## config.mk

```make
export PLATFORM = asap7
export DESIGN_NAME = seg7_scan_driver_flat
export DESIGN_NICKNAME = d
export VERILOG_FILES = /design/src/rtl/seg7_scan_driver_if.sv /design/src/rtl/seg7_scan_driver.sv /design/src/flat_wrapper.sv
export SDC_FILE = /design/constraint.sdc
export NUM_CORES = 1
export LEC_CHECK = 0
export ABC_AREA = 1
export BUFFER_PORTS_ARGS = -buffer_cell BUFx4_ASAP7_75t_R
export CAP_MARGIN = 20
export CORE_MARGIN = 1.5
export CORE_UTILIZATION = 30
export CORNER = TC
export CTS_CLUSTER_SIZE = 40
export DETAILED_ROUTE_END_ITERATION = 8
export PLACE_DENSITY = 0.45
export SETUP_SLACK_MARGIN = 20.0
export SYNTH_ARGS = -nofsm -noshare
export SYNTH_HDL_FRONTEND = slang
export SYNTH_SLANG_ARGS = --single-unit
```

## constraint.sdc

```tcl
# times in ps, capacitances in fF
create_clock -name clk -period 340 [get_ports clk]
set_input_delay 17 -clock clk [delete_from_list [all_inputs] [get_ports clk]]
set_output_delay 17 -clock clk [all_outputs]
set_load 0.5 [all_outputs]
```

## src/rtl/seg7_scan_driver_if.sv

```systemverilog
// CPU-side bus of the seven-segment scan driver: display data, decimal
// points, digit enables, the load strobe and the frame-commit pulse.
interface seg7_scan_driver_if #(
    parameter int DIGITS = 8
);
    logic                  load;
    logic [4*DIGITS-1:0]   data_in;
    logic [DIGITS-1:0]     dp_in;
    logic [DIGITS-1:0]     en_in;
    logic                  frame_done;

    modport master (
        output load,
        output data_in,
        output dp_in,
        output en_in,
        input  frame_done
    );

    modport slave (
        input  load,
        input  data_in,
        input  dp_in,
        input  en_in,
        output frame_done
    );
endinterface

```

## src/rtl/seg7_scan_driver.sv

```systemverilog
// Time-multiplexed common-anode seven-segment driver. Scans one digit per
// slot with a blanking gap at the start of each slot. New data is
// committed to the display only at frame boundaries.
//
//   state    | meaning
//   ---------+-----------------------------------------------------------
//   ST_BLANK | start of slot, all anodes off (cnt < BLANK_CYC)
//   ST_SHOW  | current digit lit if enabled (BLANK_CYC <= cnt < SCAN_DIV)
module seg7_scan_driver #(
    parameter int DIGITS    = 8,
    parameter int SCAN_DIV  = 100000,
    parameter int BLANK_CYC = 1000
) (
    input  logic                 clk,
    input  logic                 rst_n,
    seg7_scan_driver_if.slave    bus,
    output logic [DIGITS-1:0]    an,
    output logic [6:0]           seg,
    output logic                 dp
);

    localparam int CNT_W = (SCAN_DIV > 1) ? $clog2(SCAN_DIV) : 1;
    localparam int DIG_W = (DIGITS > 1) ? $clog2(DIGITS) : 1;

    localparam logic [CNT_W-1:0] CNT_LAST       = CNT_W'(SCAN_DIV - 1);
    localparam logic [CNT_W-1:0] CNT_BLANK_LAST = CNT_W'(BLANK_CYC - 1);
    localparam logic [DIG_W-1:0] DIG_LAST       = DIG_W'(DIGITS - 1);

    typedef enum logic {
        ST_BLANK = 1'b0,
        ST_SHOW  = 1'b1
    } phase_t;

    phase_t               r_phase;
    phase_t               w_phase_nxt;
    logic [CNT_W-1:0]     r_cnt;
    logic [CNT_W-1:0]     w_cnt_nxt;
    logic [DIG_W-1:0]     r_dig;
    logic [DIG_W-1:0]     w_dig_nxt;
    logic                 w_slot_end;
    logic                 w_commit;

    logic [4*DIGITS-1:0]  r_data_shd;
    logic [DIGITS-1:0]    r_dp_shd;
    logic [DIGITS-1:0]    r_en_shd;
    logic                 r_pending;

    logic [4*DIGITS-1:0]  r_data_act;
    logic [DIGITS-1:0]    r_dp_act;
    logic [DIGITS-1:0]    r_en_act;

    logic [3:0]           w_nib;
    logic [DIGITS-1:0]    w_an;
    logic [6:0]           w_seg;
    logic                 w_dp;

    logic [DIGITS-1:0]    r_an;
    logic [6:0]           r_seg;
    logic                 r_dp;
    logic                 r_frame_done;

    // Hex to active-low {g,f,e,d,c,b,a} segment pattern.
    function automatic logic [6:0] f_decode(input logic [3:0] i_nib);
        logic [6:0] v;
        case (i_nib)
            4'h0:    v = 7'h40;
            4'h1:    v = 7'h79;
            4'h2:    v = 7'h24;
            4'h3:    v = 7'h30;
            4'h4:    v = 7'h19;
            4'h5:    v = 7'h12;
            4'h6:    v = 7'h02;
            4'h7:    v = 7'h78;
            4'h8:    v = 7'h00;
            4'h9:    v = 7'h10;
            4'hA:    v = 7'h08;
            4'hB:    v = 7'h03;
            4'hC:    v = 7'h46;
            4'hD:    v = 7'h21;
            4'hE:    v = 7'h06;
            default: v = 7'h0E;
        endcase
        return v;
    endfunction

    // Phase, slot counter and digit index registers.
    always_ff @(posedge clk or negedge rst_n) begin
        if (!rst_n) begin
            r_phase <= ST_BLANK;
            r_cnt   <= '0;
            r_dig   <= '0;
        end else begin
            r_phase <= w_phase_nxt;
            r_cnt   <= w_cnt_nxt;
            r_dig   <= w_dig_nxt;
        end
    end

    // Next phase, counter and digit; the digit advances on the slot wrap.
    always_comb begin
        w_phase_nxt = r_phase;
        w_slot_end  = (r_cnt == CNT_LAST);
        w_cnt_nxt   = r_cnt + CNT_W'(1);
        w_dig_nxt   = r_dig;
        if (w_slot_end) begin
            w_cnt_nxt = '0;
            w_dig_nxt = (r_dig == DIG_LAST) ? '0 : r_dig + DIG_W'(1);
        end
        case (r_phase)
            ST_BLANK: begin
                if (r_cnt == CNT_BLANK_LAST) begin
                    w_phase_nxt = ST_SHOW;
                end
            end
            ST_SHOW: begin
                if (w_slot_end) begin
                    w_phase_nxt = ST_BLANK;
                end
            end
            default: w_phase_nxt = ST_BLANK;
        endcase
    end

    // Commit happens on the last cycle of the last slot when new data waits,
    // or when a load lands exactly on that cycle.
    assign w_commit = w_slot_end && (r_dig == DIG_LAST) && (r_pending || bus.load);

    // Shadow capture and pending flag; a later load simply overwrites.
    always_ff @(posedge clk or negedge rst_n) begin
        if (!rst_n) begin
            r_data_shd <= '0;
            r_dp_shd   <= '0;
            r_en_shd   <= '0;
            r_pending  <= 1'b0;
        end else begin
            if (bus.load) begin
                r_data_shd <= bus.data_in;
                r_dp_shd   <= bus.dp_in;
                r_en_shd   <= bus.en_in;
            end
            if (w_commit) begin
                r_pending <= 1'b0;
            end else if (bus.load) begin
                r_pending <= 1'b1;
            end
        end
    end

    // Active display data, updated only at the frame boundary.
    always_ff @(posedge clk or negedge rst_n) begin
        if (!rst_n) begin
            r_data_act <= '0;
            r_dp_act   <= '0;
            r_en_act   <= '0;
        end else if (w_commit) begin
            if (bus.load) begin
                r_data_act <= bus.data_in;
                r_dp_act   <= bus.dp_in;
                r_en_act   <= bus.en_in;
            end else begin
                r_data_act <= r_data_shd;
                r_dp_act   <= r_dp_shd;
                r_en_act   <= r_en_shd;
            end
        end
    end

    // Display pattern for the current phase and digit; blank unless lit.
    always_comb begin
        w_nib = r_data_act[{r_dig, 2'b00} +: 4];
        w_an  = '1;
        w_seg = 7'h7F;
        w_dp  = 1'b1;
        if (r_phase == ST_SHOW && r_en_act[r_dig]) begin
            w_an  = ~(DIGITS'(1) << r_dig);
            w_seg = f_decode(w_nib);
            w_dp  = ~r_dp_act[r_dig];
        end
    end

    // Registered outputs: one cycle behind the scan state, glitch-free pins.
    always_ff @(posedge clk or negedge rst_n) begin
        if (!rst_n) begin
            r_an         <= '1;
            r_seg        <= 7'h7F;
            r_dp         <= 1'b1;
            r_frame_done <= 1'b0;
        end else begin
            r_an         <= w_an;
            r_seg        <= w_seg;
            r_dp         <= w_dp;
            r_frame_done <= w_commit;
        end
    end

    assign an             = r_an;
    assign seg            = r_seg;
    assign dp             = r_dp;
    assign bus.frame_done = r_frame_done;

endmodule

```

## src/flat_wrapper.sv

```systemverilog
// flat-port wrapper written by rule: the top's interface ports become plain ports
module seg7_scan_driver_flat 
#(
    parameter int DIGITS    = 8,
    parameter int SCAN_DIV  = 100000,
    parameter int BLANK_CYC = 1000
)
  (clk, rst_n, an, seg, dp, bus_load, bus_data_in, bus_dp_in, bus_en_in, bus_frame_done);
  seg7_scan_driver_if #(.DIGITS(DIGITS)) bus_i ();
  input  logic clk;
  input  logic rst_n;
  output logic [DIGITS-1:0] an;
  output logic [6:0] seg;
  output logic dp;
  input wire logic [$bits(bus_i.load)-1:0] bus_load;
  input wire logic [$bits(bus_i.data_in)-1:0] bus_data_in;
  input wire logic [$bits(bus_i.dp_in)-1:0] bus_dp_in;
  input wire logic [$bits(bus_i.en_in)-1:0] bus_en_in;
  output wire logic [$bits(bus_i.frame_done)-1:0] bus_frame_done;
  assign bus_i.load = bus_load;
  assign bus_i.data_in = bus_data_in;
  assign bus_i.dp_in = bus_dp_in;
  assign bus_i.en_in = bus_en_in;
  assign bus_frame_done = bus_i.frame_done;
  seg7_scan_driver #(.DIGITS(DIGITS), .SCAN_DIV(SCAN_DIV), .BLANK_CYC(BLANK_CYC)) u_core (.clk(clk), .rst_n(rst_n), .bus(bus_i), .an(an), .seg(seg), .dp(dp));
endmodule
```

# Word level (Yosys, flattened, before mapping)
# Memory sizes are Yosys's and may differ from the RTL's.
# Index checks and enable logic that the tools add are counted.
word_totals:
  wordCells: 48
  mem_bits_ro: 112
  output_inout_bits: 17
  regBits: 135
  input_bits: 51
  memories: 1
op_classes:
  magnitude_cmp: 1
  reduce_logical: 5
  add_sub_neg: 2
  n_shift: 2
  n_eq_ne: 3
  n_mux: 17
  n_bitwise: 3
mem_list:
  columns: ["memory", "depth", "width", "read_ports", "rd_ports_with_merged_regs", "write_ports", "line_no", "source"]
  rows:
  - ["(no name shown)", 16, 7, 1, 0, 0, "seg7_scan_driver.sv:65", "case (i_nib)"]
op_table:
  columns: ["op", "n"]
  rows:
  - ["32-bit two-way mux", 1]
  - ["32-bit by 6-bit indexed part select with 4-bit output", 1]
  - ["8-bit two-way mux", 3]
  - ["17-bit by 1-bit adder with 17-bit output (second input constant)", 1]
  - ["17-bit by 10-bit equality test with 1-bit output (second input constant)", 1]
  - ["17-bit equality test (second input constant)", 1]
  - ["17-bit two-way mux", 1]
  - ["8-bit inverter", 1]
  - ["1-bit by 3-bit << shifter with 8-bit output (first input constant)", 1]
  - ["1-bit two-way mux", 7]
  - ["7-bit two-way mux", 1]
  - ["1-bit binary-select mux with 3-bit select", 2]
  - ["3-bit by 4-bit less-than comparator with 1-bit output (second input constant)", 1]
  - ["3-bit by 1-bit adder with 3-bit output (second input constant)", 1]
  - ["3-bit equality test (second input constant)", 1]
  - ["1-bit logical AND", 3]
  - ["3-bit two-way mux", 1]
  - ["1-bit inverter", 2]
  - ["1-bit case mux with 2 select lines", 1]
  - ["2-bit nonzero test", 1]
  - ["1-bit logical OR", 1]

# Logic depth before layout (Yosys ltp)
# Gate-level depths: netlist of run 1.
logic_depth:
  depth_word: 4
  ltp_mapped: 12
  ltp_nobuf: 10

# Worst setup path after synthesis of run 1
# Ideal clock, no wire load.
synth_path:
  path_kind: "reg-to-reg"
  startpoint: "register u_core.r_dig[0]"
  endpoint: "register u_core.r_seg[5], in the netlist u_core.seg[5]"
  stages_incl_launch_ff: 10
  path_buffers: 1
  synth_period_minus_slack_ps: 292.7
  required_time_ps: 312.9
  path_slack_ps: 47.3
  t_arrival_ps: 265.5
  setup_time_ps: 27.1
  path_cell_list: "DFFASRHQNx1 > INVx4 > BUFx4f > NOR2x1 > OAI21x1 > AOI21x1 > NOR2x2 > INVx2 > AO21x1 > OAI21x1"
synth_between:
  elab_chain_len: 4
  word_cells_on_any_way: 6
  cone_classes: "shift (1); mux (3); reduce/logical (1); memory (1)"
synth_rtl:
  columns: ["item", "line_no", "source"]
  rows:
  - ["start: declaration", "seg7_scan_driver.sv:38", "logic [DIG_W-1:0] r_dig;"]
  - ["start signal: assignment", "seg7_scan_driver.sv:95", "r_dig <= w_dig_nxt;"]
  - ["parallel branches: the longest is 3 deep, another holds memory read 16 x 7 bit", null, null]
  - ["7-bit two-way mux *", "seg7_scan_driver.sv:174", "if (r_phase == ST_SHOW && r_en_act[r_dig]) begin"]
  - ["named net u_core.w_seg[5]", "seg7_scan_driver.sv:54", "logic [6:0] w_seg;"]
  - ["end signal: assignment", "seg7_scan_driver.sv:190", "r_seg <= w_seg;"]
  - ["end: declaration", "seg7_scan_driver.sv:58", "logic [6:0] r_seg;"]
# Mark *: on every way through the listed nets, which the timed path passes. The select of a mux whose other input is x is not followed.
# A chain may end at the register's enable or synchronous reset.

# Final worst setup path of run 1
layout_path:
  startpoint: "register u_core.r_cnt[0]"
  endpoint: "register u_core.r_dp_act[0]"
layout_between:
  elab_chain_len: 3
layout_rtl:
  columns: ["item", "line_no", "source"]
  rows:
  - ["start: declaration", "seg7_scan_driver.sv:36", "logic [CNT_W-1:0] r_cnt;"]
  - ["start signal: assignment", "seg7_scan_driver.sv:94", "r_cnt <= w_cnt_nxt;"]
  - ["17-bit equality test", "seg7_scan_driver.sv:102", "w_slot_end = (r_cnt == CNT_LAST);"]
  - ["1-bit logical AND (2 in a row)", "seg7_scan_driver.sv:126", "assign w_commit = w_slot_end && (r_dig == DIG_LAST) && (r_pending || bus.load);"]
  - ["end signal: assignment", "seg7_scan_driver.sv:158", "r_dp_act <= bus.dp_in;"]
  - ["end signal: assignment", "seg7_scan_driver.sv:162", "r_dp_act <= r_dp_shd;"]
  - ["end: declaration", "seg7_scan_driver.sv:49", "logic [DIGITS-1:0] r_dp_act;"]
# No other way between the ends.

==> results of run 1 <==
-- cell usage in the layout, fill, tap and decap left out --
master	count
BUFx10	22
AND5x1	1
BUFx4f	1
NAND3x1	2
AOI211x1	2
NOR2x2	6
BUFx3	12
AOI21x1	21
OA211x2	4
OAI21x1	64
OA21x2	5
INVx4	3
AOI22x1	6
INVx1	126
XNOR2x2	2
TIEHIx1	135
BUFx8	1
OR2x2	1
NOR3x1	1
DFFASRHQNx1	135
AO21x2	1
AND2x4	1
AND3x1	10
INVx3	3
NOR2x1	66
BUFx4	69
AO32x1	1
INVx2	6
NAND2x2	6
AO21x1	73
OR4x1	1
XOR2x2	10
AND2x2	6
NAND2x1	71
AND4x1	4
BUFx2	155
OR3x1	10
BUFx6f	7
-- flip-flops by register name, indices dropped and copies added, names as in the netlist --
register and count:
u_core.r_dp_act 8, u_core.dp 1, u_core.an 8, u_core.r_data_act 32, u_core.r_en_act 8, u_core.r_data_shd 32, u_core.r_dp_shd 8, u_core.r_cnt 17
u_core.r_pending 1, u_core.r_en_shd 8, u_core.seg 7, u_core.r_dig 3, u_core.bus.frame_done 1, u_core.r_phase 1
-- report_power, final --
group / switching (mW) / internal, mW
sequential: 0.00664 / 0.347
clock: 0.190 / 0.284
combinational: 0.0594 / 0.0577
-- area by class of cell --
| cell class | instances | area, um^2 |
|---|---|---|
| flip-flops and latches | 135 | 51.2 |
| repair buffers | 240 | 20.5 |
| well taps | 132 | 3.85 |
| clock buffers | 27 | 4.72 |
| clock inverters | 5 | 0.394 |
| inverters | 133 | 5.95 |
| fillers | 1729 | 191 |
| multi-input cells | 375 | 38.0 |
| tie cells | 135 | 5.90 |
-- worst max-delay path, stage by stage (launching register included) --
cell         delay, ps
DFFASRHQNx1         71
NOR2x2              23
NAND2x2             19
NOR2x2              18
NAND2x2             21
INVx2               12
NAND2x2             15
INVx2               13
NAND2x2             22
BUFx4f              39
NAND2x1             17
OAI21x1             10
-- kinds of logic (layout without fill, tap and decap cells) --
group                  Yosys count  in the layout  synth area share
flip-flops                     135            135             0.522
XOR/XNOR                        12             12            0.0196
AND/OR/NAND/NOR                186            186             0.176
buffers and inverters          162            405            0.0921
other                            1            135          0.000446
AO/OA/AOI/OAI                  177            177             0.191
-- path summary, 6_finish.rpt --
path | end | slack [ps] | cells past startpoint
setup / recovery | u_core.r_dp_act[0] | 34 | 11
hold / removal | u_core.r_data_shd[20] | 10 | 5
setup reg to reg | u_core.r_dp_act[0] | 34 | 11
hold reg to reg | u_core.r_cnt[0] | 56 | 0
max in group asynchronous | u_core.an[6] | 199 | 5
min in group clk | u_core.r_en_shd[0] | 11 | 5
-- metal layers --
layer | part of all wire | vias to the layer above
M1 | - | 2687
M2 | 0.43 | 3732
M3 | 0.49 | 188
M4 | 0.048 | 48
M5 | 0.028 | 0
M6 | 0 | 0
M7 | 0 | -
-- per-stage QoR --
stage / setup WS [ps] / utilization
after floorplan: 47.3 / -
after CTS: 22.5 / 0.404
final: 33.7 / 0.406
after global placement: 15.6 / 0.354
after detailed placement: 9.44 / 0.354
after global routing: 20.1 / 0.406
-- repair_timing --
item / 4_1_cts / 5_1_grt
hold endpoints to repair: 142 / 0
setup endpoints to repair: 9 / 26
cloned: 0 / 1
hold buffers: 150 / 0
setup buffers: 0 / 3
pin swaps: 0 / 1
resized for setup: 1 / 5
==> results.sh, run 1 <==
export IMPL_drive_gt1_frac=0.306
export IMPL_die_area_um2=445
export IMPL_die_height_um=21.1
export IMPL_cts_sinks=135
export IMPL_dieWidth_um=21.1
export IMPL_vias_per_cell=5.63
export IMPL_track_usage=0.0603
export IMPL_syn_area_um2=98.1
export IMPL_final_cells=1182
export IMPL_ir_drop_mv=2.85
export IMPL_use_m3=0.120
export IMPL_rsz0062_at_grt="yes"
export IMPL_p_leak_nw=102
export IMPL_synth_common_cells="135 x DFFASRHQNx1, 126 x INVx1, 74 x AO21x1"
export IMPL_post_dp_cell_area_um2=114
export IMPL_initial_core_util=0.305
export IMPL_finalSetupViolCount=0
export IMPL_crit_start="u_core.r_cnt[0]"
export IMPL_cts_root_buf="BUFx4"
export IMPL_wl_m4_um=100
export IMPL_holdWs_ps=9.98
export IMPL_drc=0
export IMPL_cp_required_ps=403
export IMPL_cts_buffers=17
export IMPL_diodes=0
export IMPL_clock_latency_ps=86
export IMPL_ant_nets=0
export IMPL_drv_cap=0
export IMPL_ys_warnings_count=1
export IMPL_place_inst=996
export IMPL_wl_um=2100
export IMPL_outcome="completed"
export IMPL_synth_top_area_cell="DFFASRHQNx1"
export IMPL_final_nets=1088
export IMPL_overflow=0
export IMPL_synth_seq_cells=135
export IMPL_arrival_ps=369
export IMPL_syn_area_per_cell_um2=0.146
export IMPL_crit_fanout=16
export IMPL_grt_pass1_wl_um=3370
export IMPL_yosysMostFrequentCell="DFFASRHQNx1"
export IMPL_clock_fmax_ghz=3.26
export IMPL_finalClockSkew_ps=6.08
export IMPL_place_congestion=0.527
export IMPL_grt_busiest_layer="M2"
export IMPL_slew_violations=0
export IMPL_async_flop_share=1.00
export IMPL_grt_start_max_net_pins=41
export IMPL_cp_end_kind="flop"
export IMPL_firstDrtPassIters=2
export IMPL_vias=6655
export IMPL_fin_area_um2=130
export IMPL_dr_wl_m3_um=1030
export IMPL_drt_m2_wl_um=912
export IMPL_area_growth_pct=33.0
export IMPL_hold_path_class="input port to asynchronous set/reset pin"
export IMPL_r2r_start="u_core.r_cnt[0]"
export IMPL_p_total_mw=0.944
export IMPL_synth_cell_types=34
export IMPL_critPathLaunchType="flop"
export IMPL_portBuffers=67
export IMPL_hold_violations=0
export IMPL_cts_tree="done"
export IMPL_syn_instance_count=673
export IMPL_io_pins=68
export IMPL_min_period_over_period=0.901
export IMPL_coreArea_um2=321
export IMPL_max_slew_margin=0.426
export IMPL_h_tree_depth=4
export IMPL_num_rows=66
export IMPL_hpwl_um=1440
export IMPL_powerDensity_nw_per_um2=7240
export IMPL_grt_pass1_vias=6587
export IMPL_worstMarginPinSlew_ps=184
export IMPL_crit_type="flop to flop"
export IMPL_synth_area_leaders="DFFASRHQNx1 52%, OAI21x1 7.6%, AO21x1 6.6%"
export IMPL_use_m4=0.0177
export IMPL_cts_clk_slew_worst_paths_ps=16
export IMPL_first_iter_violations=131
export IMPL_wl_per_cell_um=1.77
export IMPL_finalSetupTns_ps=0
export IMPL_ys_seq_area_frac=0.522
export IMPL_m2_usage=0.142
export IMPL_fin_crit_ps=306
export IMPL_synth_top_area_share=0.522
export IMPL_synth_flop_cell="DFFASRHQNx1"
export IMPL_cts_buffer_depth=2
(Power assumes the default switching activity.)
==> run 2, diff against run 1 <==
--- a/config.mk
+++ b/config.mk
@@ -6,14 +6,15 @@
 export NUM_CORES = 1
 export LEC_CHECK = 0
 export ABC_AREA = 1
-export BUFFER_PORTS_ARGS = -buffer_cell BUFx4_ASAP7_75t_R
 export CAP_MARGIN = 20
+export CORE_ASPECT_RATIO = 0.7
 export CORE_MARGIN = 1.5
 export CORE_UTILIZATION = 30
 export CORNER = TC
 export CTS_CLUSTER_SIZE = 40
 export DETAILED_ROUTE_END_ITERATION = 8
-export PLACE_DENSITY = 0.45
+export DONT_BUFFER_PORTS = 1
+export PLACE_DENSITY = 0.43
 export SETUP_SLACK_MARGIN = 20.0
 export SYNTH_ARGS = -nofsm -noshare
 export SYNTH_HDL_FRONTEND = slang
==> results.sh, run 2 (synthesized netlist as in run 1, its figures left out) <==
export IMPL_cts_buffers=17
export IMPL_clock_fmax_ghz=3.16
export IMPL_hold_violations=0
export IMPL_firstDrtPassIters=3
export IMPL_crit_type="flop to flop"
export IMPL_finalSetupTns_ps=0
export IMPL_ir_drop_mv=5.08
export IMPL_grt_pass1_vias=6603
export IMPL_cts_sinks=135
export IMPL_layout_commonest_cell="BUFx2"
export IMPL_cp_required_ps=396
export IMPL_overflow=0
export IMPL_cts_buffer_depth=2
export IMPL_initial_core_util=0.306
export IMPL_reg_top3="u_core.r_data_act (32), u_core.r_data_shd (32), u_core.r_cnt (17)"
export IMPL_n_fill_cell=1626
export IMPL_fin_crit_ps=317
export IMPL_place_congestion=0.541
export IMPL_cp_end_kind="flop"
export IMPL_min_period_over_period=0.932
export IMPL_grt_start_max_net_pins=99
export IMPL_area_growth_pct=32.1
export IMPL_portBuffers=0
export IMPL_cts_root_buf="BUFx8"
export IMPL_die_area_um2=446
export IMPL_vias=6813
export IMPL_die_height_um=18.1
export IMPL_crit_start="u_core.r_dig[0]"
export IMPL_p_leak_nw=102
export IMPL_hpwl_um=1430
export IMPL_vias_per_cell=5.91
export IMPL_crit_end="u_core.r_data_act[20]"
export IMPL_final_nets=1080
export IMPL_drv_cap=0
export IMPL_rrSetupSlack_ps=23
export IMPL_wl_per_cell_um=1.81
export IMPL_drc=0
export IMPL_crit_fanout=19
export IMPL_r2r_start="u_core.r_dig[0]"
export IMPL_slew_violations=0
export IMPL_outcome="completed"
export IMPL_track_usage=0.0589
export IMPL_cts_tree="done"
export IMPL_hold_path_class="input port to asynchronous set/reset pin"
export IMPL_arrival_ps=373
export IMPL_max_slew_margin=0.461
export IMPL_ant_nets=0
export IMPL_first_iter_violations=97
export IMPL_cts_clk_slew_worst_paths_ps=13
export IMPL_drive_gt1_frac=0.299
export IMPL_p_total_mw=1.10
export IMPL_io_pins=68
export IMPL_r2r_end="u_core.r_data_act[20]"
export IMPL_finalClockSkew_ps=5.98
export IMPL_worstMarginPinSlew_ps=172
export IMPL_num_rows=55
export IMPL_critPathLaunchType="flop"
export IMPL_rr_worst_depth=9
export IMPL_diodes=0
export IMPL_dieWidth_um=24.6
export IMPL_h_tree_depth=4
export IMPL_finalSetupViolCount=0
export IMPL_coreArea_um2=321
export IMPL_grt_pass1_wl_um=3350
export IMPL_final_cell_mix="200 x BUFx2, 135 x DFFASRHQNx1, 135 x TIEHIx1"
export IMPL_rsz0062_at_grt="yes"
export IMPL_wl_um=2080
export IMPL_powerDensity_nw_per_um2=8480
export IMPL_clock_latency_ps=79
==> run 2: worst min path at each step <==
stage	from	to	slack, ps
2_1_floorplan	rst_n	u_core.an[0]	-10
3_3_place_gp	rst_n	u_core.r_cnt[3]	6
3_5_place_dp	rst_n	u_core.r_cnt[0]	6
4_1_cts	bus_data_in[19]	u_core.r_data_shd[19]	-26
5_1_grt	bus_en_in[6]	u_core.r_en_shd[6]	7
6_report	rst_n	u_core.seg[4]	8
==> run 2: cell type report <==
class | count | area, um^2 | area share
timing repair buffer | 232 | 18.2 | 0.141
multi-input combinational | 375 | 37.9 | 0.292
clock buffer | 27 | 6.87 | 0.0530
inverter | 133 | 5.96 | 0.0460
tap | 110 | 3.21 | 0.0248
sequential | 135 | 51.2 | 0.395
tie | 135 | 5.90 | 0.0456
clock inverter | 5 | 0.365 | 0.00281
==> run 2: stage by stage <==
step                instance area [um^2]  hold slack, ps  cells  setup WS [ps]  utilization
floorplan                            104           -9.67    807           47.3            -
global placement                     106            5.90    908           25.8        0.331
detailed placement                   106            6.35    908           20.9        0.331
CTS                                  127           -26.2   1130           22.6        0.397
global route                         130            6.62   1152           14.5        0.404
finish                               130            8.16   1152           23.1        0.404
==> run 2: repair_timing <==
action | CTS | global route
setup buffers | 0 | 12
hold buffers | 190 | 10
hold endpoints to repair | 233 | 9
setup endpoints to repair | 0 | 37
==> run 2: per-layer routing <==
layer  vias up  track usage  wire (um)
M7           -            0          0
M6           0            0          0
M5           0       0.0179         68
M4          59       0.0202        106
M3         217        0.111        968
M2        3866        0.140        937
M1        2671            -          -
==> run 2: where the power goes <==
part	internal, mW	total (mW)	switching [mW]
logic	0.0514	0.110	0.0584
registers	0.348	0.355	0.00677
clock network	0.423	0.633	0.211
==> run 2: critical path, cell delays in order, from the launching register on <==
cell and delay [ps]:
DFFASRHQNx1 79, BUFx6f 37, NOR2x1 16, INVx1 17, OR3x1 33, INVx2 13, NAND2x2 17, BUFx6f 30
BUFx3 29, OAI21x1 12
==> run 3, diff against run 2 <==
--- a/config.mk
+++ b/config.mk
@@ -9,12 +9,12 @@
 export CAP_MARGIN = 20
 export CORE_ASPECT_RATIO = 0.7
 export CORE_MARGIN = 1.5
-export CORE_UTILIZATION = 30
+export CORE_UTILIZATION = 59
 export CORNER = TC
 export CTS_CLUSTER_SIZE = 40
 export DETAILED_ROUTE_END_ITERATION = 8
 export DONT_BUFFER_PORTS = 1
-export PLACE_DENSITY = 0.43
+export PLACE_DENSITY = 0.74
 export SETUP_SLACK_MARGIN = 20.0
 export SYNTH_ARGS = -nofsm -noshare
 export SYNTH_HDL_FRONTEND = slang
==> results.sh, run 3 (synthesized netlist as in run 1, its figures left out) <==
export IMPL_outcome="completed"
export IMPL_drv_cap=0
export IMPL_max_slew_margin=0.347
export IMPL_clock_latency_ps=85
export IMPL_cts_root_buf="BUFx4"
export IMPL_wl_per_cell_um=1.78
export IMPL_reg_top3="u_core.r_data_act (32), u_core.r_data_shd (32), u_core.r_cnt (17)"
export IMPL_die_height_um=13.8
export IMPL_cp_required_ps=401
export IMPL_crit_fanout=35
export IMPL_cp_end_kind="flop"
export IMPL_cts_buffers=17
export IMPL_multi_input_area_um2=38.7
export IMPL_post_dp_cell_area_um2=104
export IMPL_p_seq_frac=0.366
export IMPL_die_area_um2=254
export IMPL_slew_violations=0
export IMPL_drc=0
export IMPL_wl_m4_um=186
export IMPL_grt_pass1_wl_um=3160
export IMPL_fin_util=0.789
export IMPL_layout_commonest_cell="BUFx2"
export IMPL_cts_sinks=135
export IMPL_setup_ws_ps=21.8
export IMPL_final_cells=1121
export IMPL_cts_clk_slew_worst_paths_ps=16
export IMPL_vias=7111
export IMPL_area_growth_pct=30.4
export IMPL_final_nets=1081
export IMPL_critPathLaunchType="flop"
export IMPL_coreArea_um2=162
export IMPL_p_int_mw=0.704
export IMPL_fin_area_um2=128
export IMPL_finalClockSkew_ps=5.74
export IMPL_crit_type="flop to flop"
export IMPL_min_period_over_period=0.936
export IMPL_cts_buffer_depth=2
export IMPL_firstDrtPassIters=4
export IMPL_grt_start_max_net_pins=120
export IMPL_initial_core_util=0.605
export IMPL_io_pins=68
export IMPL_drive_gt1_frac=0.312
export IMPL_p_leak_nw=101
export IMPL_track_usage=0.0943
export IMPL_place_congestion=0.580
export IMPL_wl_um=1990
export IMPL_portBuffers=0
export IMPL_grt_pass1_vias=6550
export IMPL_num_rows=39
export IMPL_place_inst=868
export IMPL_clock_fmax_ghz=3.14
export IMPL_vias_per_cell=6.34
export IMPL_arrival_ps=379
export IMPL_n_fill_cell=721
export IMPL_overflow=0
export IMPL_holdWs_ps=4.48
export IMPL_hold_path_class="input port to flop"
export IMPL_powerDensity_nw_per_um2=7560
export IMPL_finalSetupViolCount=0
export IMPL_ant_nets=0
export IMPL_dr_wl_m3_um=1040
export IMPL_final_cell_mix="201 x BUFx2, 135 x DFFASRHQNx1, 135 x TIEHIx1"
export IMPL_place_ws_ps=17.1
export IMPL_ir_drop_mv=4.32
export IMPL_p_total_mw=0.967
export IMPL_rsz0062_at_grt="yes"
export IMPL_fin_crit_ps=318
export IMPL_p_comb_frac=0.116
export IMPL_dieWidth_um=18.4
export IMPL_first_iter_violations=108
export IMPL_p_switching_mw=0.263
export IMPL_finalSetupTns_ps=0
export IMPL_hold_violations=0
export IMPL_p_clk_frac=0.518
export IMPL_hpwl_um=1180
export IMPL_h_tree_depth=4
export IMPL_p_sw_frac=0.272
export IMPL_diodes=0
export IMPL_drt_m2_wl_um=709
export IMPL_regArea_um2=51.2
export IMPL_worstMarginPinSlew_ps=209
export IMPL_cts_tree="done"
-- run 3: worst paths after layout --
check / startpoint / end / slack [ps] / depth (start not counted)
setup / recovery: u_core.r_cnt[0] / u_core.r_data_act[27] / 22 / 11
max in group asynchronous: rst_n / u_core.r_data_shd[26] / 252 / 5
setup reg to reg: u_core.r_cnt[0] / u_core.r_data_act[27] / 22 / 11
hold reg to reg: u_core.r_cnt[0] / u_core.r_cnt[0] / 57 / 0
hold / removal: bus_data_in[21] / u_core.r_data_shd[21] / 4 / 5
min in group asynchronous: rst_n / u_core.r_data_shd[22] / 9 / 5
-- run 3: power groups by stage --
| stage | Clock [mW] | Combinational, mW | Sequential (mW) |
|---|---|---|---|
| 2_1_floorplan | 0 | 0.0498 | 0.361 |
| 3_3_place_gp | 0 | 0.0457 | 0.361 |
| 3_5_place_dp | 0 | 0.0460 | 0.361 |
| 4_1_cts | 0.503 | 0.104 | 0.354 |
| 5_1_grt | 0.519 | 0.119 | 0.355 |
| 6_report | 0.501 | 0.112 | 0.354 |
-- run 3: repair_timing --
item | in CTS | in global routing
hold buffers | 181 | 22
setup buffers | 0 | 16
hold endpoints to repair | 233 | 21
cloned | 0 | 2
pin swaps | 0 | 6
endpoints found under the setup margin | 1 | 37
-- run 3: layout make-up --
cell class	instances	share of cell area
inverter	133	0.0468
sequential	135	0.400
tie	135	0.0462
timing repair buffer	232	0.144
clock inverter	7	0.00490
clock buffer	25	0.0384
multi-input combinational	376	0.302
tap	78	0.0178
-- run 3: routing by layer --
| layer | GRT usage | share of wire | vias to the layer above |
|---|---|---|---|
| M3 | 0.191 | 0.52 | 431 |
| M6 | 0 | 0 | 0 |
| M5 | 0.0269 | 0.030 | 0 |
| M7 | 0 | 0 | - |
| M2 | 0.216 | 0.36 | 3941 |
| M4 | 0.0290 | 0.093 | 65 |
| M1 | - | - | 2674 |
-- run 3: critical path, stage by stage (launching register included) --
cell         delay (ps)
DFFASRHQNx1          72
NOR2x2               22
NAND2x2              20
NOR2x2               17
NAND2x2              21
INVx2                11
NAND2x2              15
INVx2                12
NAND2x2              19
BUFx16f              28
NAND2x2              17
OAI21x1              10
